===== config.mk =====
export PLATFORM = asap7
export DESIGN_NAME = mem_arbiter
export DESIGN_NICKNAME = d
export VERILOG_FILES = /design/src/rtl/mem_arb_pkg.sv /design/src/rtl/mem_arb_wdog.sv /design/src/rtl/mem_arbiter.sv
export SDC_FILE = /design/constraint.sdc
export NUM_CORES = 1
export LEC_CHECK = 0
export BUFFER_PORTS_ARGS = -buffer_cell BUFx2_ASAP7_75t_R
export CORE_MARGIN = 2.5
export CORE_UTILIZATION = 28
export CORNER = TC
export CTS_CLUSTER_DIAMETER = 30
export DETAILED_ROUTE_END_ITERATION = 10
export GPL_TIMING_DRIVEN = 0
export SLEW_MARGIN = 20
export SYNTH_ARGS = -nofsm -noshare
export SYNTH_HDL_FRONTEND = slang
export SYNTH_SLANG_ARGS = --single-unit

===== constraint.sdc =====
# times in ps, capacitances in fF
create_clock -name clk -period 695 [get_ports clk]
set_input_delay 104.25 -clock clk [delete_from_list [all_inputs] [get_ports clk]]
set_output_delay 104.25 -clock clk [all_outputs]
set_load 5 [all_outputs]

===== src/rtl/mem_arb_pkg.sv =====
// Shared types and constants for the icache/data memory-port arbiter.
package mem_arb_pkg;

    // Arbiter FSM states
    typedef enum logic [1:0] {
        IDLE  = 2'd0,
        IBUSY = 2'd1,
        DBUSY = 2'd2
    } arb_state_t;

    // Owner of a grant decided in IDLE
    typedef enum logic {
        OWN_I = 1'b0,
        OWN_D = 1'b1
    } owner_t;

    // Store code driven to memory on fetch transactions
    localparam logic [1:0] MWRITE_NONE = 2'b00;

    // Fetch-side address/data width
    localparam int unsigned IADR_W = 32;

endpackage


===== src/rtl/mem_arb_wdog.sv =====
// Per-transaction watchdog: counts busy cycles since the grant and flags
// the busy cycle in which TIMEOUT cycles have already elapsed.
module mem_arb_wdog
    import mem_arb_pkg::*;
#(
    parameter int unsigned TIMEOUT = 255
) (
    input  logic clk,
    input  logic reset,
    input  logic clr,
    input  logic run,
    output logic expired
);

    localparam int unsigned CW = $clog2(TIMEOUT + 1);

    logic [CW-1:0] wait_cnt;

    // Count busy cycles; expired is registered so it is high exactly when wait_cnt==TIMEOUT
    always_ff @(posedge clk or negedge reset) begin
        if (!reset) begin
            wait_cnt <= '0;
            expired  <= 1'b0;
        end else if (clr || !run) begin
            wait_cnt <= '0;
            expired  <= 1'b0;
        end else if (!expired) begin
            wait_cnt <= wait_cnt + CW'(1);
            expired  <= (wait_cnt == CW'(TIMEOUT - 1));
        end
    end

endmodule


===== src/rtl/mem_arbiter.sv =====
// mem_arbiter: shares one memory port between icache refill (I) and CPU data (D).
// D has fixed priority, bounded by a starvation counter for pending fetches;
// a watchdog aborts transactions the memory never answers.
// Optional build macro: ARB_PERF_CNT_EN adds grant/abort performance counters.
module mem_arbiter
    import mem_arb_pkg::*;
#(
    parameter int unsigned N          = 64,
    parameter int unsigned STARVE_MAX = 4,
    parameter int unsigned TIMEOUT    = 255
) (
    input  logic              clk,
    input  logic              reset,
    input  logic              i_req,
    input  logic [IADR_W-1:0] i_adr,
    output logic [IADR_W-1:0] i_rdata,
    output logic              i_val,
    output logic              i_abort,
    input  logic              d_req,
    input  logic [N-1:0]      d_adr,
    input  logic [N-1:0]      d_wdata,
    input  logic [1:0]        d_write,
    output logic [N-1:0]      d_rdata,
    output logic              d_val,
    output logic              d_abort,
    output logic              m_req,
    output logic [N-1:0]      m_adr,
    output logic [N-1:0]      m_wdata,
    output logic [1:0]        m_write,
`ifdef ARB_PERF_CNT_EN
    output logic [31:0]       perf_igrant,
    output logic [31:0]       perf_dgrant,
    output logic [31:0]       perf_abort,
`endif
    input  logic [N-1:0]      m_rdata,
    input  logic              m_val
);

    localparam int unsigned    SW         = $clog2(STARVE_MAX + 1);
    localparam logic [SW-1:0]  STARVE_TOP = SW'(STARVE_MAX);

    arb_state_t        state;
    arb_state_t        state_nxt;
    owner_t            grant_own;
    logic              grant;
    logic              busy;
    logic              expired;
    logic              i_elig;
    logic              d_elig;
    logic [SW-1:0]     starve_cnt;
    logic [SW-1:0]     starve_nxt;

    logic [IADR_W-1:0] i_rdata_nxt;
    logic              i_val_nxt;
    logic              i_abort_nxt;
    logic [N-1:0]      d_rdata_nxt;
    logic              d_val_nxt;
    logic              d_abort_nxt;
    logic              m_req_nxt;
    logic [N-1:0]      m_adr_nxt;
    logic [N-1:0]      m_wdata_nxt;
    logic [1:0]        m_write_nxt;

    // A requester whose completion/abort pulse is showing this cycle is not a new request
    assign i_elig = i_req && !i_val && !i_abort;
    assign d_elig = d_req && !d_val && !d_abort;
    assign busy   = (state != IDLE);

    mem_arb_wdog #(
        .TIMEOUT (TIMEOUT)
    ) u_wdog (
        .clk     (clk),
        .reset   (reset),
        .clr     (grant),
        .run     (busy),
        .expired (expired)
    );

    // State register
    always_ff @(posedge clk or negedge reset) begin
        if (!reset) begin
            state <= IDLE;
        end else begin
            state <= state_nxt;
        end
    end

    // Next state and grant decision; D wins unless a pending fetch has been starved out
    always_comb begin
        state_nxt = state;
        grant     = 1'b0;
        grant_own = OWN_D;
        case (state)
            IDLE: begin
                if (d_elig && !(i_elig && (starve_cnt == STARVE_TOP))) begin
                    grant     = 1'b1;
                    grant_own = OWN_D;
                    state_nxt = DBUSY;
                end else if (i_elig) begin
                    grant     = 1'b1;
                    grant_own = OWN_I;
                    state_nxt = IBUSY;
                end
            end
            IBUSY, DBUSY: begin
                if (m_val || expired) begin
                    state_nxt = IDLE;
                end
            end
            default: state_nxt = IDLE;
        endcase
    end

    // Next values of the registered outputs and the starvation counter
    always_comb begin
        i_rdata_nxt = i_rdata;
        i_val_nxt   = 1'b0;
        i_abort_nxt = 1'b0;
        d_rdata_nxt = d_rdata;
        d_val_nxt   = 1'b0;
        d_abort_nxt = 1'b0;
        m_req_nxt   = m_req;
        m_adr_nxt   = m_adr;
        m_wdata_nxt = m_wdata;
        m_write_nxt = m_write;
        starve_nxt  = starve_cnt;

        if (grant) begin
            m_req_nxt = 1'b1;
            if (grant_own == OWN_D) begin
                m_adr_nxt   = d_adr;
                m_wdata_nxt = d_wdata;
                m_write_nxt = d_write;
                if (i_req) begin
                    starve_nxt = (starve_cnt == STARVE_TOP) ? starve_cnt : starve_cnt + SW'(1);
                end else begin
                    starve_nxt = '0;
                end
            end else begin
                m_adr_nxt   = N'(i_adr);
                m_wdata_nxt = '0;
                m_write_nxt = MWRITE_NONE;
                starve_nxt  = '0;
            end
        end else if (busy) begin
            // Completion beats a same-cycle timeout
            if (m_val) begin
                m_req_nxt = 1'b0;
                if (state == IBUSY) begin
                    i_val_nxt   = 1'b1;
                    i_rdata_nxt = m_rdata[IADR_W-1:0];
                end else begin
                    d_val_nxt   = 1'b1;
                    d_rdata_nxt = m_rdata;
                end
            end else if (expired) begin
                m_req_nxt = 1'b0;
                if (state == IBUSY) begin
                    i_abort_nxt = 1'b1;
                end else begin
                    d_abort_nxt = 1'b1;
                end
            end
        end
    end

    // Output and counter registers
    always_ff @(posedge clk or negedge reset) begin
        if (!reset) begin
            i_rdata    <= '0;
            i_val      <= 1'b0;
            i_abort    <= 1'b0;
            d_rdata    <= '0;
            d_val      <= 1'b0;
            d_abort    <= 1'b0;
            m_req      <= 1'b0;
            m_adr      <= '0;
            m_wdata    <= '0;
            m_write    <= MWRITE_NONE;
            starve_cnt <= '0;
        end else begin
            i_rdata    <= i_rdata_nxt;
            i_val      <= i_val_nxt;
            i_abort    <= i_abort_nxt;
            d_rdata    <= d_rdata_nxt;
            d_val      <= d_val_nxt;
            d_abort    <= d_abort_nxt;
            m_req      <= m_req_nxt;
            m_adr      <= m_adr_nxt;
            m_wdata    <= m_wdata_nxt;
            m_write    <= m_write_nxt;
            starve_cnt <= starve_nxt;
        end
    end

`ifdef ARB_PERF_CNT_EN
    // Free-running grant and timeout counters, wrapping at 2^32
    always_ff @(posedge clk or negedge reset) begin
        if (!reset) begin
            perf_igrant <= '0;
            perf_dgrant <= '0;
            perf_abort  <= '0;
        end else begin
            if (grant && (grant_own == OWN_I)) begin
                perf_igrant <= perf_igrant + 32'd1;
            end
            if (grant && (grant_own == OWN_D)) begin
                perf_dgrant <= perf_dgrant + 32'd1;
            end
            if (busy && !m_val && expired) begin
                perf_abort <= perf_abort + 32'd1;
            end
        end
    end
`endif

endmodule


==> results of run 1 <==
[worst max-delay path, cell delays in order, from the launching register on]
cell and delay (ps):
DFFASRHQNx1 68, INVx1 18, BUFx2 31
[state kept, by name (all words and copies together) (netlist names)]
name / count
m_req: 1
u_wdog.expired: 1
i_abort: 1
state: 2
m_write: 2
starve_cnt: 3
d_abort: 1
d_rdata: 64
m_wdata: 64
u_wdog.wait_cnt: 8
m_adr: 64
d_val: 1
i_val: 1
i_rdata: 32
[power groups by stage]
stage                     logic, mW  clock network (mW)  registers (mW)
after floorplan                1.14                   0           0.797
after global placement         1.54                   0           0.810
after detailed placement       1.55                   0           0.809
after CTS                      1.55               0.347           0.800
after global routing           1.61               0.358           0.809
final                          1.54               0.342           0.799
[worst paths after layout]
path | from | endpoint | slack [ps] | cells past startpoint
min in group clk | m_rdata[13] | i_rdata[13] | 38 | 2
worst max register to register | i_val | m_adr[61] | 412 | 6
worst min-delay path | reset | i_rdata[18] | 23 | 1
worst min register to register | m_adr[24] | m_adr[24] | 56 | 1
max in group asynchronous | reset | m_adr[38] | 493 | 3
worst max-delay path | i_val | i_val | 386 | 2
[per-stage QoR]
stage | cell area [µm²] | utilization | instances
after floorplan | 181.0 | - | 1432
after global placement | 219.8 | 0.3682 | 2073
after detailed placement | 221.2 | 0.3705 | 2076
after CTS | 227.9 | 0.3818 | 2104
after global routing | 227.9 | 0.3818 | 2104
final | 227.9 | 0.3818 | 2104
[cells by family (layout without fill, tap and decap cells)]
| kind of cell | count (synthesis) | count (layout) | share of synthesized area |
|---|---|---|---|
| and+or+nand+nor | 162 | 162 | 0.08537 |
| other | 1 | 245 | 0.0002569 |
| xor gates and xnor gates | 3 | 3 | 0.002826 |
| DFF | 245 | 245 | 0.5454 |
| AOI/OAI and AO/OA | 407 | 407 | 0.2457 |
| buffers and inverters | 370 | 862 | 0.1204 |
[layout by cell type (no fill, tap or decap), drive strengths merged, types with 5 or more instances in the layout]
cell type  instances
INV              278
OA211            100
AND2               8
AOI22             32
AND3             103
DFFASRHQN        245
OR3                5
NOR2              32
AOI21             34
NAND2              6
AO21             226
TIEHI            245
BUF              583
[cell type report]
class	count	area, µm²
timing repair buffer	464	35.02
fill	2952	369.1
clock buffer	24	6.065
inverter	275	12.03
multi-input combinational	572	56.86
buffer	95	8.471
tap	180	5.249
clock inverter	4	0.6415
sequential	245	92.87
tie	245	10.72
[metal layers]
layer	routed length, µm	vias to the layer above	global-route usage	share of wire
M1	-	5084	-	-
M2	2118	7842	0.1640	0.35
M3	2434	1112	0.1345	0.40
M4	1037	273	0.06092	0.17
M5	423	2	0.03194	0.070
M6	0	0	0	0
M7	0	-	0	0
==> results.md, run 1 <==
- Iteration-0 DRC Markers: between 300 and 400
- Clk Latency, worst-skew pair: about 86 ps
- RSZ-0062 raised after global routing: no
- Vias: 14.31k
- Total Power: ~2.7 mW
- Yosys cell types: 30
- CTS Root Cell: BUFx8
- Synth top area cells: DFFASRHQNx1 (55%), AO21x1 (12%), INVx1 (7.1%), OA211x2 (6.8%), AND3x1 (5.3%)
- Die area: around 880 µm²
- Global Route Usage Sum: 0.07859
- Chip width: ~30 µm
- Area delta synth->final: 33.86%
- Clock sink count: around 250
- Peak VDD IR: roughly 2.5 mV
- # nets final: between 2k and 2.5k
- Top cells by count, synth: INVx1 (275), DFFASRHQNx1 (245), AO21x1 (226), AND3x1 (103), OA211x2 (100)
- Critical path arrival: a little over 200 ps
- Least-Margin Pin Slew: between 150 and 200 ps
- Core Area: ~600 µm²
- Asr flop ratio synth: 1.000
- Post-CTS sizing: 0
- GP Congestion: around 0.57
- CP Capture Type: primary output
- Clock Skew: 6.984 ps
- CTS clk-pin slew, worst paths: ~18 ps
- Die H: approximately 30 µm
- Wire per inst: about 2.9 µm
- Final ANT Viol Nets: 0
- Leak: between 100 and 150 nW
- Final setup margin: approximately 390 ps
- Setup TNS: 0 ps
- Share of power burned in registers: 0.298
- Slew HR: 0.5138
- Pre-CTS setup slack: around 350 ps
- Period minus WS final: 308.7 ps
- Internal: 1.509 mW
- Synth Instances: between 1k and 1.5k
- Warnings, synthesis: 1
- CP startpoint kind: flip-flop
- Final slew viol count: 0
- Vias per cell: approximately 6.8
- Hold buffer count at CTS: 0
- Status: completed
- IO Count: about 460
- Largest net degree at the start of global routing: between 70 and 80
- Most frequent cell after synthesis: INVx1
- Hold WS: roughly 23 ps
- Power Density: 11,750 nW/µm²
- Number of buffers added on ports: 461
- GR Overflow Total: 0
- Post-synthesis sequential area ratio: 0.5454
- #FFs+latches synth: about 250
- CTS tree: built
- Combinational power share: 0.574
- Crit path kind: flip-flop to primary output
- Net Sw Frac: 0.4364
- Worst-path fanout max: 3
- Final Hold Viols: 0
- Switching pwr: roughly 1.2 mW
- Worst Hold Class: primary input to async pin
- N_diodes: 0
- TritonCTS Buffers: 16
- Vias in the first global route: 12.89k
- Largest area contributor in the netlist: DFFASRHQNx1
- Top FF cell, synth: DFFASRHQNx1
- FMAX: approximately 3.2 GHz
- Row cnt: 90
- Synthesized cell area: between 150 and 200 µm²
- Syn_area_per_cell: 0.1433 µm²
- Synth top area share: 0.5454
- DPL Wire Length: between 4 and 5 mm
- Starting Density: 0.2852
- Htree depth: 1
- First-pass DRT Iterations: 4
- Layout cell share with drive strength beyond 1: 0.3675
- Clock share of power: 0.128
- Max cap viols: 0
- Setup bufs post-CTS: 0
- Period utilization: 0.4442
- First-pass GRT wire length: 8.583 mm
- Drt drc: 0
- CTS max path bufs: 3
- Final WL: approximately 6 mm
- Final setup viols: 0
- Critical Path RT: roughly 600 ps
Power figures use the tool's default switching activity.
==> run 2: changes to the inputs <==
- clock period: 695 -> 250 ps (I/O delays scaled with it)
==> run 2 against run 1 <==
Effect of this change:
- the run now ends with negative setup slack unresolved
- critical path depth rose by 5
- worst hold slack got worse by 19 ps
- non-clock buffer count up 470
- wire length increased by 7.0%
- first-iteration DRC count is 2.1% higher
- final cell count grew 22%
- total power grew to 3.0 times the previous value
- clock-buffer cell count unchanged
- setup slack got worse by 410 ps
- core utilization rose by 6.6 points
- clock skew increased by 0.075 ps
- die area unchanged
- critical path type is now flip-flop to flip-flop
==> results.md, run 2 (synthesis results as in run 1) <==
- Status: complete, but fails checks
- Failing checks: negative setup slack
- Layout cell share with drive strength beyond 1: 0.4942 (+0.1267)
- CP startpoint kind: flip-flop
- Final Cell Area: 267.6 µm² (+17%)
- CP Capture Type: flip-flop
- Wire per inst: 2.498 µm (-13%)
- Most frequent cells in the layout: BUFx2 (919), INVx1 (272), DFFASRHQNx1 (245), TIEHIx1 (245), AO21x1 (226)
- Period minus WS final: around 270 ps
- Largest net degree at the start of global routing: 71 (unchanged)
- Final setup viols: 133 (+133)
- M4 Wirelength: 1.026 mm (-1.1%)
- Share of power burned in registers: 0.281 (-0.017)
- # nets final: 2,617 (+22%)
- Crit path kind: flip-flop to flip-flop
- RSZ-0062 raised after global routing: yes
- Hold_sp: m_rdata[21]
- Top layer in use: M5
- Hold Path End: d_rdata[21]
- Register Area: 92.87 µm² (unchanged)
- FF-to-FF End: m_wdata[18]
- Final Hold Viols: 0 (unchanged)
- Fill count: 2,837 (-3.9%)
- Htree depth: 1 (unchanged)
- CTS max path bufs: 3 (unchanged)
- IO Count: 462 (unchanged)
- Period utilization: 1.082
- Die area: 879.7 µm² (unchanged)
- Chip width: 29.66 µm (unchanged)
- Internal: 4.531 mW (+200%)
- Number of buffers added on ports: 461 (unchanged)
- Drt drc: 0 (unchanged)
- Starting Density: 0.2852 (unchanged)
- Power Density: 29,520 nW/µm² (+150%)
- Final slew viol count: 0 (unchanged)
- R2R Setup Slk: -20 ps (-432 ps)
- Routed M3 length: 2.816 mm (+16%)
- N_diodes: 0 (unchanged)
- Placed cell area: 221.2 µm² (unchanged)
- Biggest regs: d_rdata x64, m_adr x64, m_wdata x64
- Row cnt: 90 (unchanged)
- DP Cell Count: 2,076 (unchanged)
- CTS Root Cell: BUFx8
- Clk Latency, worst-skew pair: 86 ps (about the same)
- Critical path arrival: 336 ps (+132 ps)
- Finished Layout Cells: 2,576 (+22%)
- Area delta synth->final: 57.17%
- Worst R2R Start: i_val
- Clock Skew: 7.059 ps (+0.07522 ps)
- Die H: 29.66 µm (unchanged)
- Setup TNS: -1962 ps (-1962 ps)
- Iteration-0 DRC Markers: 383 (+2.1%)
- Slew HR: 0.4884 (-0.02537)
- Clock sink count: 245 (unchanged)
- Switching pwr: 3.369 mW (+190%)
- Vias in the first global route: 15.20k (+18%)
- Leak: 193.2 nW (+30%)
- Peak VDD IR: 6.806 mV (+180%)
- Vias per cell: 6.391 (-6.1%)
- FMAX: between 3 and 4 GHz
- First-pass GRT wire length: 9.424 mm (+9.8%)
- Final WL: 6.436 mm (+7.0%)
- DPL Wire Length: 4.844 mm (unchanged)
- CTS tree: built
- Vias: 16.46k (+15%)
- Most common cell after layout, fill and taps aside: BUFx2
- Core Area: 597.1 µm² (unchanged)
- Net Sw Frac: 0.4264 (-0.01000)
- Worst-path fanout max: 13 (+10)
- R2r worst-path depth: 7 (+1)
- Max cap viols: 0 (unchanged)
- GP Congestion: 0.5705 (unchanged)
- Final setup margin: -20.45 ps (-406.7 ps)
- Worst Hold Class: primary input to flip-flop
- WHS Path Cells: 4
- Footprint of the multi-input gates: 57.23 µm² (+0.64%)
- CTS clk-pin slew, worst paths: 18 ps (about the same)
- Clock share of power: 0.120 (-0.008)
- Wl on M2: 2.243 mm (+5.9%)
- Least-Margin Pin Slew: 163.7 ps (+8.120 ps)
- Critical Path RT: 316 ps (-275 ps)
- Combinational power share: 0.599 (+0.025)
- TritonCTS Buffers: 16 (unchanged)
- Global Route Usage Sum: 0.08439 (+0.005803)
- Final ANT Viol Nets: 0 (unchanged)
- GR Overflow Total: 0 (unchanged)
- First-pass DRT Iterations: 4 (unchanged)
run 2: changes by cell type in the layout (fill, tap and decap cells not counted), moves of 2 or more:
cell	change
INVx2	+3
BUFx4f	+14
INVx1	-3
BUFx6f	+20
AND3x1	-2
BUFx12f	+13
BUFx3	+25
BUFx2	+396
run 2: how the worst max path moves through the flow:
stage | start | to | slack (ps) | cells after the start
final | i_val | m_wdata[18] | -20 | 7
after global routing | i_val | m_wdata[18] | -28 | 7
after CTS | d_val | m_wdata[14] | -18 | 6
after detailed placement | i_val | m_adr[56] | -29 | 6
after global placement | reset | m_adr[11] | -261 | 1
after floorplan | starve_cnt[0] | m_adr[16] | 0.3 | 6
run 2: repair_timing:
item,in CTS,in global routing
setup buffers,13,20
pin swaps,23,1
endpoints found under the hold margin,292,6
endpoints found under the setup margin,184,202
cloned,8,1
hold buffers,426,6
run 2: layout make-up:
cell class	count	share of cell area
sequential	245	0.3470
timing repair buffer	935	0.2653
multi-input combinational	574	0.2138
inverter	275	0.04511
buffer	94	0.04407
tie	245	0.04004
clock buffer	24	0.02266
tap	180	0.01961
clock inverter	4	0.002397
run 2: power by group through the flow:
stage          Sequential [mW]  Clock, mW  Combinational, mW
2_1_floorplan             2.22          0               3.17
3_3_place_gp              2.25          0               4.28
3_5_place_dp              2.25          0               4.30
4_1_cts                   2.22      0.966               4.65
5_1_grt                   2.25      0.995               4.94
6_report                  2.22      0.950               4.73
run 2: through the flow:
step | total power, mW | worst slack [ps] | hold slack [ps] | util
2_1_floorplan | 5.385 | 0.3377 | 16.34 | -
3_3_place_gp | 6.531 | -261.3 | 56.67 | 0.3682
5_1_grt | 8.178 | -27.93 | 0.1549 | 0.4483
6_report | 7.900 | -20.45 | 3.782 | 0.4483
3_5_place_dp | 6.550 | -28.87 | 51.46 | 0.3705
4_1_cts | 7.837 | -17.89 | -13.71 | 0.4427
run 2: worst max-delay path, cell delays in order, from the launching register on:
cell	delay (ps)
DFFASRHQNx1	64
AO33x2	51
BUFx6f	22
NAND2x2	15
BUFx12f	22
BUFx6f	23
BUFx6f	19
OA211x2	25
run 2: metal layers:
layer  track usage  vias up
M1               -     6030
M2          0.1789     8820
M3          0.1581     1347
M4         0.05337      266
M5         0.02509        0
M6               0        0
M7               0        -
==> run 3: changes to the inputs <==
- HOLD_SLACK_MARGIN: not set -> 15.0
==> run 3 against run 2 <==
Effect of this change:
- sequential power is essentially flat
- global-route usage barely moved
- the run still ends with negative setup slack unresolved
- combinational power grew 2%
- clock-buffer cell count did not move
- clock power hardly changed
- setup slack better by 0.45 ps
- core utilization is 2.3 points higher
- critical endpoint is now m_wdata[37]
- total power increased by 1.2%
- clock skew is 0.18 ps lower
- first-iteration DRC count increased by 19%
- worst hold slack better by 13 ps
- sequential cell count is the same
==> results.md, run 3 (synthesis results as in run 1) <==
- Critical Path RT: 316 ps (about the same)
- Peak VDD IR: 7.235 mV (+6.3%)
- Row cnt: 90 (unchanged)
- Final WL: 6.857 mm (+6.5%)
- Fill count: 2,702 (-4.8%)
- CP Capture Type: flip-flop
- Die area: 879.7 µm² (unchanged)
- # nets final: 2,806 (+7.2%)
- Worst-path fanout max: 13 (unchanged)
- Net Sw Frac: 0.4279 (+0.001525)
- Largest net degree at the start of global routing: 71 (unchanged)
- Share of power burned in registers: 0.278 (-0.003)
- Drt drc: 0 (unchanged)
- Chip width: 29.66 µm (unchanged)
- Combinational power share: 0.603 (+0.004)
- Final ANT Viol Nets: 0 (unchanged)
- CTS tree: built
- Wl on M2: 2.297 mm (+2.4%)
- Status: complete, but fails checks
- Slew HR: 0.5352 (+0.04682)
- R2R Setup Slk: -20 ps (about the same)
- Hold_sp: d_adr[48]
- RSZ-0062 raised after global routing: yes
- CTS max path bufs: 3 (unchanged)
- DPL Wire Length: 4.844 mm (unchanged)
- WHS Path Cells: 4 (unchanged)
- Total Power: 7.994 mW (+1.2%)
- CTS Root Cell: BUFx8
- Crit path kind: flip-flop to flip-flop
- Core Area: 597.1 µm² (unchanged)
- Clock Skew: 6.882 ps (-0.1767 ps)
- Leak: 206.0 nW (+6.6%)
- CTS clk-pin slew, worst paths: 18 ps (about the same)
- CP startpoint kind: flip-flop
- Layout cell share with drive strength beyond 1: 0.5311 (+0.03698)
- Final setup viols: 132 (-0.75%)
- Number of buffers added on ports: 461 (unchanged)
- Clock share of power: 0.119 (about the same)
- Worst R2R Start: i_val
- Area delta synth->final: 65.24%
- Switching pwr: 3.421 mW (+1.5%)
- IO Count: 462 (unchanged)
- Least-Margin Pin Slew: 148.7 ps (-14.98 ps)
- Wire per inst: 2.480 µm (-0.74%)
- Final setup margin: -20.00 ps (+0.4499 ps)
- Final Hold Viols: 0 (unchanged)
- Vias in the first global route: 15.31k (+0.76%)
- First-pass DRT Iterations: 4 (unchanged)
- Die H: 29.66 µm (unchanged)
- Finished Layout Cells: 2,765 (+7.3%)
- FMAX: 3.704 GHz (+0.17%)
- Vias per cell: 6.384 (-0.10%)
- TritonCTS Buffers: 16 (unchanged)
- Period utilization: 1.080 (-0.001800)
- Vias: 17.65k (+7.2%)
- R2r worst-path depth: 7 (unchanged)
- Clk Latency, worst-skew pair: 86 ps (about the same)
- N_diodes: 0 (unchanged)
- Routed M3 length: 3.137 mm (+11%)
- Setup TNS: -1922 ps (+39.38 ps)
- Failing checks: negative setup slack
- Global Route Usage Sum: 0.08489 (+0.0005000)
- Pre-CTS setup slack: -28.87 ps (unchanged)
- Starting Density: 0.2852 (unchanged)
- M4 Wirelength: 1.086 mm (+5.8%)
- Period minus WS final: 270.0 ps (-0.4499 ps)
- Most common cell after layout, fill and taps aside: BUFx2
- GR Overflow Total: 0 (unchanged)
- GP Congestion: 0.5705 (unchanged)
- Final slew viol count: 0 (unchanged)
- First-pass GRT wire length: 9.464 mm (+0.42%)
- Final Cell Area: 281.4 µm² (+5.1%)
- DP Cell Count: 2,076 (unchanged)
- Htree depth: 1 (unchanged)
- Critical path arrival: 336 ps (about the same)
- Clock sink count: 245 (unchanged)
- Power Density: 28,410 nW/µm² (-3.8%)
- Hold Path End: m_adr[48]
- FF-to-FF End: m_wdata[37]
- Biggest regs: d_rdata x64, m_adr x64, m_wdata x64
- Most frequent cells in the layout: BUFx2 (1,110), INVx1 (272), DFFASRHQNx1 (245), TIEHIx1 (245), AO21x1 (226)
- Placed cell area: 221.2 µm² (unchanged)
- Worst Hold Class: primary input to flip-flop
- Iteration-0 DRC Markers: 457 (+19%)
- Max cap viols: 0 (unchanged)
- Internal: 4.573 mW (+0.92%)
==> run 3: cell count changes in the layout (fill, tap and decap cells not counted) <==
cell   before   now
BUFx2     919  1110
BUFx3      45    43
==> run 3: final cells by class <==
cell class              instances  area [µm²]  area share
clock buffers                  24       6.065     0.02156
inverters                     275       12.07     0.04290
flip-flops and latches        245       92.87      0.3301
multi-input cells             574       57.23      0.2034
tie cells                     245       10.72     0.03808
plain buffers                  94       11.77     0.04182
well taps                     180       5.249     0.01865
repair buffers               1124       84.77      0.3013
clock inverters                 4      0.6415    0.002280
==> run 3: worst max-delay path: stages, from the launching register on <==
cell         delay, ps
DFFASRHQNx1         64
AO33x2              51
BUFx6f              22
NAND2x2             15
BUFx12f             22
BUFx3               23
BUFx12f             18
OA211x2             27
==> run 3: metrics by stage <==
stage | hold WS (ps) | util
2_1_floorplan | 16.34 | -
3_3_place_gp | 56.67 | 0.3682
3_5_place_dp | 51.46 | 0.3705
4_1_cts | -18.12 | 0.4427
5_1_grt | 14.63 | 0.4713
6_report | 16.89 | 0.4713
==> run 3: power by group through the flow <==
stage,Sequential [mW],Combinational (mW),Clock (mW)
6_report,2.22,4.82,0.950
5_1_grt,2.25,5.02,0.993
4_1_cts,2.22,4.66,0.966
3_5_place_dp,2.25,4.30,0
3_3_place_gp,2.25,4.28,0
2_1_floorplan,2.22,3.17,0
==> run 3: timing repair <==
item | 4_1_cts | 5_1_grt
setup endpoints to repair | 184 | 206
pin swaps | 23 | 0
setup buffers | 13 | 20
cloned | 8 | 1
endpoints found under the hold margin | 327 | 159
hold buffers | 426 | 195
==> run 3: worst max-delay path by stage <==
| stage | from | slack, ps | depth (start not counted) | to |
|---|---|---|---|---|
| after floorplan | starve_cnt[0] | 0.3 | 6 | m_adr[16] |
| after global placement | reset | -261 | 1 | m_adr[11] |
| after detailed placement | i_val | -29 | 6 | m_adr[56] |
| after CTS | d_val | -18 | 6 | m_wdata[14] |
| after global routing | i_val | -28 | 7 | m_wdata[7] |
| final | i_val | -20 | 7 | m_wdata[37] |
==> run 3: metal layers <==
layer / global-route usage / vias up / share of wire
M1: - / 6408 / -
M2: 0.1768 / 9474 / 0.33
M3: 0.1597 / 1505 / 0.46
M4: 0.05596 / 258 / 0.16
M5: 0.02571 / 6 / 0.049
M6: 0 / 2 / 0
M7: 0 / - / 0.00015
